### src/rtl/dispense_step_sequencer_if.sv
// Pi-side command/acknowledge bundle plus the stepper driver pins of the
// dispense step sequencer. The master is the command source (the Pi GPIO
// side, or a testbench). The slave is the sequencer itself.
interface dispense_step_sequencer_if;
  logic [2:0] teststate;
  logic [1:0] stateamount;
  logic       candyflag;
  logic       signalrecieved;
  logic       stepperstep;
  logic       stepperdir;
  logic       busy;
  logic       done;

  modport master (
    output teststate, stateamount, candyflag,
    input  signalrecieved, stepperstep, stepperdir, busy, done
  );

  modport slave (
    input  teststate, stateamount, candyflag,
    output signalrecieved, stepperstep, stepperdir, busy, done
  );
endinterface

### src/rtl/dispense_step_sequencer.sv
// Dispense step sequencer.
// Turns a Pi dispense command (slot, amount, go flag) into a bounded burst of
// stepper step/dir pulses and acknowledges the command back to the Pi.
// Every Pi input is asynchronous to clk_x1, so each one is double-flopped
// before use. Once a burst starts it always runs to completion.
module dispense_step_sequencer #(
  parameter int STEP_DIV       = 3000,
  parameter int STEPS_PER_UNIT = 200,
  parameter int DIR_SETUP      = 120
) (
  input  logic                       clk_x1,
  input  logic                       rst,
  dispense_step_sequencer_if.slave   bus
);

  localparam int TIMER_MAX = (STEP_DIV > DIR_SETUP) ? STEP_DIV : DIR_SETUP;
  localparam int TW        = $clog2(TIMER_MAX + 1);
  localparam int SW        = $clog2(4 * STEPS_PER_UNIT + 1);

  localparam logic [TW-1:0] SETUP_LOAD = TW'(DIR_SETUP - 1);
  localparam logic [TW-1:0] DIV_LOAD   = TW'(STEP_DIV - 1);
  localparam logic [SW-1:0] SPU        = SW'(STEPS_PER_UNIT);

  typedef enum logic [2:0] {
    IDLE,
    ARMED,
    SETUP,
    STEP_HI,
    STEP_LO,
    DONE
  } state_t;

  state_t          r_state;
  state_t          w_stateNext;

  logic [2:0]      r_tsMeta, r_tsSync;
  logic [1:0]      r_amtMeta, r_amtSync;
  logic            r_cfMeta, r_cfSync, r_cfPrev;

  logic [2:0]      r_lastState;
  logic [2:0]      r_slot;
  logic [2:0]      r_units;
  logic [TW-1:0]   r_timer, w_timerNext;
  logic [SW-1:0]   r_stepsLeft, w_stepsNext, w_stepsDec;

  logic            r_ack, r_busy, r_done, r_step, r_dir;
  logic            w_tsZero, w_trigger, w_cfRise, w_latch, w_fire;

  assign w_tsZero   = (r_tsSync == 3'd0);
  assign w_trigger  = !w_tsZero && (r_tsSync != r_lastState);
  assign w_cfRise   = r_cfSync & ~r_cfPrev;
  assign w_stepsDec = r_stepsLeft - SW'(1);

  // Two-flop synchronizers for the Pi inputs, plus a delayed candyflag copy for edge detection
  always_ff @(posedge clk_x1 or posedge rst) begin
    if (rst) begin
      r_tsMeta  <= '0;
      r_tsSync  <= '0;
      r_amtMeta <= '0;
      r_amtSync <= '0;
      r_cfMeta  <= 1'b0;
      r_cfSync  <= 1'b0;
      r_cfPrev  <= 1'b0;
    end else begin
      r_tsMeta  <= bus.teststate;
      r_tsSync  <= r_tsMeta;
      r_amtMeta <= bus.stateamount;
      r_amtSync <= r_amtMeta;
      r_cfMeta  <= bus.candyflag;
      r_cfSync  <= r_cfMeta;
      r_cfPrev  <= r_cfSync;
    end
  end

  // Next-state logic: command latch, arming, direction setup, then HI/LO step phases
  always_comb begin
    w_stateNext = r_state;
    w_timerNext = r_timer;
    w_stepsNext = r_stepsLeft;
    w_latch     = 1'b0;
    w_fire      = 1'b0;
    case (r_state)
      IDLE: begin
        if (w_trigger) begin
          w_stateNext = ARMED;
          w_latch     = 1'b1;
        end
      end
      ARMED: begin
        if (w_tsZero) begin
          w_stateNext = IDLE;
        end else if (w_cfRise) begin
          w_stateNext = SETUP;
          w_fire      = 1'b1;
          w_timerNext = SETUP_LOAD;
          w_stepsNext = SW'(r_units) * SPU;
        end
      end
      SETUP: begin
        if (r_timer == '0) begin
          w_stateNext = STEP_HI;
          w_timerNext = DIV_LOAD;
        end else begin
          w_timerNext = r_timer - TW'(1);
        end
      end
      STEP_HI: begin
        if (r_timer == '0) begin
          w_stateNext = STEP_LO;
          w_timerNext = DIV_LOAD;
        end else begin
          w_timerNext = r_timer - TW'(1);
        end
      end
      STEP_LO: begin
        if (r_timer == '0) begin
          w_stepsNext = w_stepsDec;
          if (w_stepsDec == '0) begin
            w_stateNext = DONE;
          end else begin
            w_stateNext = STEP_HI;
            w_timerNext = DIV_LOAD;
          end
        end else begin
          w_timerNext = r_timer - TW'(1);
        end
      end
      DONE:    w_stateNext = IDLE;
      default: w_stateNext = IDLE;
    endcase
  end

  // State, phase timer and remaining-step counter registers
  always_ff @(posedge clk_x1 or posedge rst) begin
    if (rst) begin
      r_state     <= IDLE;
      r_timer     <= '0;
      r_stepsLeft <= '0;
    end else begin
      r_state     <= w_stateNext;
      r_timer     <= w_timerNext;
      r_stepsLeft <= w_stepsNext;
    end
  end

  // Command latch; last_state blocks a held slot from retriggering until the Pi returns to 0
  always_ff @(posedge clk_x1 or posedge rst) begin
    if (rst) begin
      r_slot      <= '0;
      r_units     <= '0;
      r_lastState <= '0;
    end else begin
      if (w_latch) begin
        r_slot  <= r_tsSync;
        r_units <= {1'b0, r_amtSync} + 3'd1;
      end
      if (w_tsZero) begin
        r_lastState <= '0;
      end else if (w_latch) begin
        r_lastState <= r_tsSync;
      end
    end
  end

  // Registered outputs decoded from the next state so they change glitch-free with the state
  always_ff @(posedge clk_x1 or posedge rst) begin
    if (rst) begin
      r_ack  <= 1'b0;
      r_busy <= 1'b0;
      r_done <= 1'b0;
      r_step <= 1'b0;
      r_dir  <= 1'b0;
    end else begin
      r_ack  <= (w_stateNext != IDLE);
      r_busy <= (w_stateNext != IDLE);
      r_done <= (w_stateNext == DONE);
      r_step <= (w_stateNext == STEP_HI);
      if (w_fire) begin
        r_dir <= (r_slot <= 3'd3);
      end
    end
  end

  assign bus.signalrecieved = r_ack;
  assign bus.busy           = r_busy;
  assign bus.done           = r_done;
  assign bus.stepperstep    = r_step;
  assign bus.stepperdir     = r_dir;

endmodule

### src/flat_wrapper.sv
// flat-port wrapper written by rule: the top's interface ports become plain ports
module dispense_step_sequencer_flat 
#(
  parameter int STEP_DIV       = 3000,
  parameter int STEPS_PER_UNIT = 200,
  parameter int DIR_SETUP      = 120
)
  (clk_x1, rst, bus_teststate, bus_stateamount, bus_candyflag, bus_signalrecieved, bus_stepperstep, bus_stepperdir, bus_busy, bus_done);
  dispense_step_sequencer_if bus_i ();
  input  logic clk_x1;
  input  logic rst;
  input wire logic [$bits(bus_i.teststate)-1:0] bus_teststate;
  input wire logic [$bits(bus_i.stateamount)-1:0] bus_stateamount;
  input wire logic [$bits(bus_i.candyflag)-1:0] bus_candyflag;
  output wire logic [$bits(bus_i.signalrecieved)-1:0] bus_signalrecieved;
  output wire logic [$bits(bus_i.stepperstep)-1:0] bus_stepperstep;
  output wire logic [$bits(bus_i.stepperdir)-1:0] bus_stepperdir;
  output wire logic [$bits(bus_i.busy)-1:0] bus_busy;
  output wire logic [$bits(bus_i.done)-1:0] bus_done;
  assign bus_i.teststate = bus_teststate;
  assign bus_i.stateamount = bus_stateamount;
  assign bus_i.candyflag = bus_candyflag;
  assign bus_signalrecieved = bus_i.signalrecieved;
  assign bus_stepperstep = bus_i.stepperstep;
  assign bus_stepperdir = bus_i.stepperdir;
  assign bus_busy = bus_i.busy;
  assign bus_done = bus_i.done;
  dispense_step_sequencer #(.STEP_DIV(STEP_DIV), .STEPS_PER_UNIT(STEPS_PER_UNIT), .DIR_SETUP(DIR_SETUP)) u_core (.clk_x1(clk_x1), .rst(rst), .bus(bus_i));
endmodule
### config.mk
export PLATFORM = asap7
export DESIGN_NAME = dispense_step_sequencer_flat
export DESIGN_NICKNAME = d
export VERILOG_FILES = /design/src/rtl/dispense_step_sequencer_if.sv /design/src/rtl/dispense_step_sequencer.sv /design/src/flat_wrapper.sv
export SDC_FILE = /design/constraint.sdc
export NUM_CORES = 1
export LEC_CHECK = 0
export BUFFER_PORTS_ARGS = -buffer_cell BUFx2_ASAP7_75t_R
export CORE_MARGIN = 2
export CORE_UTILIZATION = 55
export CORNER = TC
export CTS_CLUSTER_SIZE = 30
export DETAILED_ROUTE_END_ITERATION = 7
export PLACE_DENSITY = 0.74
export SETUP_SLACK_MARGIN = 30.0
export SLEW_MARGIN = 15
export SYNTH_ARGS = -nofsm -noshare
export SYNTH_HDL_FRONTEND = slang
export SYNTH_SLANG_ARGS = --single-unit
### constraint.sdc
# times in ps, capacitances in fF
create_clock -name clk_x1 -period 688 [get_ports clk_x1]
set_clock_uncertainty 20 [all_clocks]
set_input_delay 34.4 -clock clk_x1 [delete_from_list [all_inputs] [get_ports clk_x1]]
set_output_delay 34.4 -clock clk_x1 [all_outputs]
set_load 1 [all_outputs]
==> results of run 1 <==
==> cells in the mapped netlist, types with 2 or more instances <==
master / number
XNOR2x2: 2
BUFx6f: 7
OR3x1: 12
NAND2x1: 17
XOR2x2: 6
DFFASRHQNx1: 49
OA211x2: 8
OA21x2: 10
BUFx12f: 2
AND4x1: 11
AO21x2: 2
AND5x2: 3
NAND3x1: 2
OR4x1: 4
INVx1: 29
NOR2x1: 2
OR2x2: 5
AND5x1: 8
AO21x1: 21
OAI21x1: 12
AND2x2: 10
AOI22x1: 2
BUFx3: 5
AND4x2: 3
NOR2x2: 2
AO32x1: 3
AOI21x1: 10
BUFx2: 2
OAI22x1: 3
AND3x1: 16
==> power groups by stage <==
stage	clock network, mW	registers (mW)	logic [mW]
floorplan	0	0.129	0.158
global placement	0	0.142	0.148
detailed placement	0	0.143	0.149
CTS	0.0413	0.140	0.152
global route	0.0441	0.143	0.160
finish	0.0409	0.140	0.153
==> cells by family after synthesis <==
| group | count (synthesis) |
|---|---|
| and+or+nand+nor | 98 |
| DFF | 49 |
| xor gates and xnor gates | 8 |
| buffers and inverters | 46 |
| AOI/OAI and AO/OA | 72 |
| other | 1 |
==> final cells by class <==
cell class	count	area share (%)
clock buffers	5	0.784
well taps	62	3.89
multi-input cells	178	41.3
flip-flops and latches	49	39.9
repair buffers	36	5.64
inverters	29	2.76
tie cells	49	4.61
clock inverters	3	1.10
==> sequential cells by signal, summed over array words and instances (netlist names), 2 cells and up <==
register and cells:
u_core.r_amtMeta 2, u_core.r_amtSync 2, u_core.r_lastState 3, u_core.r_state 3, u_core.r_stepsLeft 10, u_core.r_timer 12
u_core.r_tsMeta 3, u_core.r_tsSync 3, u_core.r_units 3
==> cell usage in the layout, fill, tap and decap left out, types with 4 or more instances in the layout <==
master,Yosys,routed
DFFASRHQNx1,49,49
TIEHIx1,1,49
BUFx2,2,41
INVx1,29,28
AO21x1,21,21
NAND2x1,17,17
AND3x1,16,16
OR3x1,12,12
OAI21x1,12,12
AND4x1,11,11
AND2x2,10,10
OA21x2,10,10
AOI21x1,10,10
AND5x1,8,8
OA211x2,8,8
XOR2x2,6,6
OR2x2,5,5
OR4x1,4,4
==> what timing repair did <==
| item | in CTS | in global routing |
|---|---|---|
| setup endpoints to repair | 0 | 0 |
| endpoints found under the hold margin | 6 | 0 |
| hold buffers | 24 | 0 |
==> worst min path at each step <==
stage / from / to
after global placement: bus_candyflag / u_core.r_cfMeta
after CTS: rst / u_core.r_timer[3]
after floorplan: bus_stateamount[0] / u_core.r_amtMeta[0]
after detailed placement: bus_teststate[2] / u_core.r_tsMeta[2]
final: rst / u_core.r_timer[3]
after global routing: rst / u_core.r_timer[3]
==> worst max-delay path, cell delays in order (launching register included) <==
cell and delay [ps]:
DFFASRHQNx1 97, AND5x2 53, AND5x2 34, AO21x1 78, OA211x2 79, NOR2x1 11
==> routing by layer <==
layer / vias to the layer above / routed length, um / share of wire (%) / track usage [%]
M7: - / 0 / 0 / 0
M6: 0 / 0 / 0 / 0
M5: 0 / 9 / 1.3 / 0.925
M4: 12 / 76 / 11 / 1.83
M3: 166 / 339 / 49 / 10.4
M2: 1560 / 269 / 39 / 12.9
M1: 1068 / - / - / -
==> stage by stage <==
stage	cells	hold slack [ps]	area, um2
floorplan	322	4.02	43.4
detailed placement	379	19.9	43.9
finish	411	-2.69	46.5
global route	411	2.62	46.5
CTS	411	0.0537	46.5
global placement	379	19.9	43.9
==> impl_metrics.toml, run 1 <==
[yosys]
avgSynthCellArea_um2 = 0.151
synth_compound_area_share_pct = 18.9
synth_top_cell_area_share_pct = 45.0
synth_fa_ha_area_share_pct = 0
syn_area_um2 = 41.3
synthFlopType = "DFFASRHQNx1"
synth_xor_area_share_pct = 3.11
synth_async_sr_flop_share_pct = 100
synth.top_cells.by_area = "DFFASRHQNx1 (45%), AO21x1 (4.4%), NAND2x1 (3.6%)"
syn_inst = 274
synth_seq_area_share_pct = 45.0
yosys.area_share.simple_pct = 24.4
synth_comb_area_leader = "simple AND/OR/NAND/NOR gates"
ys_types = 36
yosys.area.top_type = "DFFASRHQNx1"
ys_ff_latch = 49
ys.warnings.count = 1

[clock_tree]
cts_buffer_depth = 2
numCtsBuffers = 5
postCtsResizedCells = 0
path_clk_slew_ps = 49
root_buffer = "BUFx2"
cts_sinks = 49
h-tree-depth = 2
cts_tree = "built"
postCtsSetupBuffers = 0
clk_latency_ps = 61

[power_and_ir_drop]
design_power_total_mw = 0.334
powerDensity_nw_per_um2 = 7180
swShare_pct = 42.1
peakVddDrop_uv = 1800
p_comb_share_pct = 45.7
power.switching_mw = 0.140
power_frac_seq_pct = 42.0
internal-power_mw = 0.193
pwr-share-clk_pct = 12.2
power_leakage_nw = 29.6

[setup_path]
endpoint = "u_core.r_stepsLeft[8]"
ff2ff_setup_slack_ps = 294
path_class = "flop to flop"
cp-end-kind = "flop"
crit_path_max_fanout = 17
crit_arrival_ps = 417
required_ps = 712
startpoint = "u_core.r_timer[4]"
r2r_start = "u_core.r_timer[4]"
reg2reg_to = "u_core.r_stepsLeft[8]"
r2r_cells = 5
start_kind = "flop"

[sta]
clock.fmax_mhz = 2540
period_share_pct = 57.2
whs_ps = -2.69
maxSlewViolCount = 0
post-route-min-period_ps = 394
setup_slack_ps = 294
slew_headroom_pct = 33.4
hold_violations = 6
rsz0062_at_grt = "false"
tns_ps = 0
tightest_slew_ps = 213
finalSetupViolCount = 0

[placement]
gp_congestion = 0.548
pre_cts_slack_ps = 305
hpwl_um = 479
numPortBuffers = 12

[global_route]
grt_max_degree = 50
grt_pass1_wl_um = 1190
first_global_vias = 2535
grt_use_total_pct = 5.34
grt-ovfl-total = 0

[status]
violations = "hold timing"
status = "finished, violations left"

[floorplanning]
die_w_um = 12.7
fp.dieArea_um2 = 160
start_util_pct = 57.5
fp.dieH_um = 12.7
rows = 31
core_um2 = 71.9
io_pins = 13

[layout]
multi_input_area_um2 = 19.2
area_growth_pct = 12.5
n_fill_cell = 380
diodes = 0
seqCellArea_um2 = 18.6
utilization_pct = 64.7
drive_above_1_share_pct = 28.1
nNetsFinal = 356

[drt]
viasPerCell = 6.83
vias = 2806
drc_errors = 0
drt-total-wl_um = 695
ant_nets = 0
drt_iter0_markers = 67
wl_per_cell_um = 1.69
drt_first_pass_iters = 4

[hold_path]
min_path_type = "input port to async pin"

[run]
cap_violations = 0
No activity file was read; power rests on OpenSTA's default activity.
==> inputs of run 2 (changes only) <==
- PLACE_DENSITY: 0.74 -> 0.77
- clock period: 688 -> 315 ps (I/O delays scaled with it)
==> run 2 against run 1 <==
The flow still finishes with violations (hold timing). Routed wire length up 19%. Count of clock-buffer cells in the layout up 1. Power up 150%. Flip-flop and latch count unchanged. Cell area up 15%. Sequential power up 99%. Sequential share of layout area down 5.2 points. Critical path type unchanged. Highest routed layer unchanged.
==> impl_metrics.toml, run 2 (synthesized netlist as in run 1, its figures left out) <==
[global_route]
grt_use_total_pct = 5.82
grt_max_degree = 50
first_global_vias = 2789
grt-ovfl-total = 0
grt_pass1_wl_um = 1280

[sta]
clock.fmax_mhz = 3350
period_share_pct = 94.8
post-route-min-period_ps = 299
rsz0062_at_grt = "true"
tns_ps = 0
tightest_slew_ps = 214
finalSetupViolCount = 0
hold_violations = 7
whs_ps = -6.98
maxSlewViolCount = 0
slew_headroom_pct = 33.3

[floorplanning]
start_util_pct = 57.5
die_w_um = 12.7
fp.dieH_um = 12.7
core_um2 = 71.9
io_pins = 13
rows = 31
fp.dieArea_um2 = 160

[layout]
final_common_cell = "BUFx3"
n_fill_cell = 327
largest_reg_flops = 12
regMostFlops = "u_core.r_timer"
most-common-layout-cells = "BUFx3 (54), DFFASRHQNx1 (49), TIEHIx1 (49)"
stdcell_count = 482
nNetsFinal = 427
top_regs = "u_core.r_timer: 12 flops, u_core.r_stepsLeft: 10 flops"
area_growth_pct = 29.4
seqCellArea_um2 = 18.6
multi_input_area_um2 = 19.8
drive_above_1_share_pct = 41.4
diodes = 0

[setup_path]
crit_family = "simple AND/OR/NAND/NOR gates"
reg2reg_to = "u_core.r_timer[8]"
path_class = "flop to flop"
cp_slowest_cell = "DFFASRHQNx1"
crit_path_max_incr_delay_ps = 70
r2r_start = "u_core.r_tsSync[0]"
ff2ff_setup_slack_ps = 16
cp-end-kind = "flop"
start_kind = "flop"
path_buf_inv = 0
crit_arrival_ps = 321
required_ps = 338
crit_path_max_fanout = 5
r2r_cells = 5
worstPathCellList = "AND3x1 > OR5x2 > NAND3x1 > AND5x1 > AO21x1"

[placement]
place_inst = 403
hpwl_um = 506
numPortBuffers = 12
gp_congestion = 0.564

[drt]
route.m4.wl_um = 89
drt_first_pass_iters = 4
drt-total-wl_um = 826
vias = 3180
wl_m2_um = 282
viasPerCell = 6.60
routed-wl-m3_um = 444
wl_per_cell_um = 1.71
ant_nets = 0
drt_iter0_markers = 120
drc_errors = 0

[power_and_ir_drop]
powerDensity_nw_per_um2 = 15500
power_frac_seq_pct = 33.8
peakVddDrop_uv = 4110
pwr-share-clk_pct = 10.9
swShare_pct = 39.5
p_comb_share_pct = 55.3
power_leakage_nw = 41.7
internal-power_mw = 0.500
power.switching_mw = 0.326

[clock_tree]
numCtsBuffers = 5
cts_buffer_depth = 2
cts_sinks = 49
path_clk_slew_ps = 44
h-tree-depth = 2
clk_latency_ps = 58
cts_tree = "built"
root_buffer = "BUFx2"

[status]
violations = "hold timing"
status = "finished, violations left"

[run]
cap_violations = 0

[hold_path]
min_path_type = "input port to async pin"
[run 2: cell types whose count changed in the layout (fill, tap and decap cells not counted), sizes merged]
cell,before,now
BUF,41,112
AND3,17,18
CKINVDC,1,0
[run 2: layer usage]
metal  global-route usage [%]  part of all wire [%]  vias up
M1                          -                     -     1212
M2                       12.6                    34     1727
M3                       12.9                    54      229
M4                       1.59                    11       12
M5                      0.875                  0.97        0
M6                          0                     0        0
M7                          0                     0        -
[run 2: metrics by stage]
| step | setup slack, ps | utilization, % | total power, mW | hold slack [ps] | cell area [um2] |
|---|---|---|---|---|---|
| floorplan | 10.8 | - | 0.629 | -14.6 | 43.5 |
| global placement | 17.5 | 64.0 | 0.671 | 1.23 | 46.0 |
| detailed placement | 13.8 | 64.0 | 0.675 | 1.25 | 46.0 |
| CTS | 20.2 | 70.9 | 0.787 | 0.909 | 50.9 |
| global route | 8.21 | 74.4 | 0.855 | -2.23 | 53.5 |
| finish | 16.4 | 74.4 | 0.826 | -6.98 | 53.5 |
[run 2: area by class of cell]
class | instances | area share [%]
Multi-Input combinational cell | 179 | 37.0
Sequential cell | 49 | 34.8
Timing Repair Buffer | 106 | 17.1
Tie cell | 49 | 4.01
Tap cell | 62 | 3.38
Inverter | 29 | 2.43
Clock buffer | 6 | 1.01
Clock inverter | 2 | 0.300
[run 2: how the worst max path moves through the flow]
stage,start,to,cells past startpoint
after global placement,u_core.r_timer[9],u_core.r_stepsLeft[5],6
after global routing,u_core.r_tsSync[0],u_core.r_timer[8],5
final,u_core.r_tsSync[0],u_core.r_timer[8],5
after detailed placement,u_core.r_state[1],u_core.r_timer[3],5
after CTS,u_core.r_timer[10],u_core.r_stepsLeft[5],6
after floorplan,u_core.r_tsSync[2],u_core.r_timer[7],6
[run 2: tightest hold or removal path, cell delays in order]
cell   delay (ps)
BUFx2          15
BUFx2          18
INVx2          71
[run 2: what timing repair did]
item                                    CTS  global route
pin swaps                                 6            12
endpoints found under the hold margin    55             0
endpoints found under the setup margin   20            25
resized for setup                         4            14
setup buffers                            20            18
hold buffers                             31             0
gates cloned                              0             2
[run 2: power groups by stage]
stage | sequential (mW) | clock (mW) | combinational (mW)
global route | 0.283 | 0.0957 | 0.476
global placement | 0.286 | 0 | 0.385
floorplan | 0.282 | 0 | 0.347
finish | 0.279 | 0.0899 | 0.457
CTS | 0.278 | 0.0898 | 0.419
detailed placement | 0.287 | 0 | 0.388
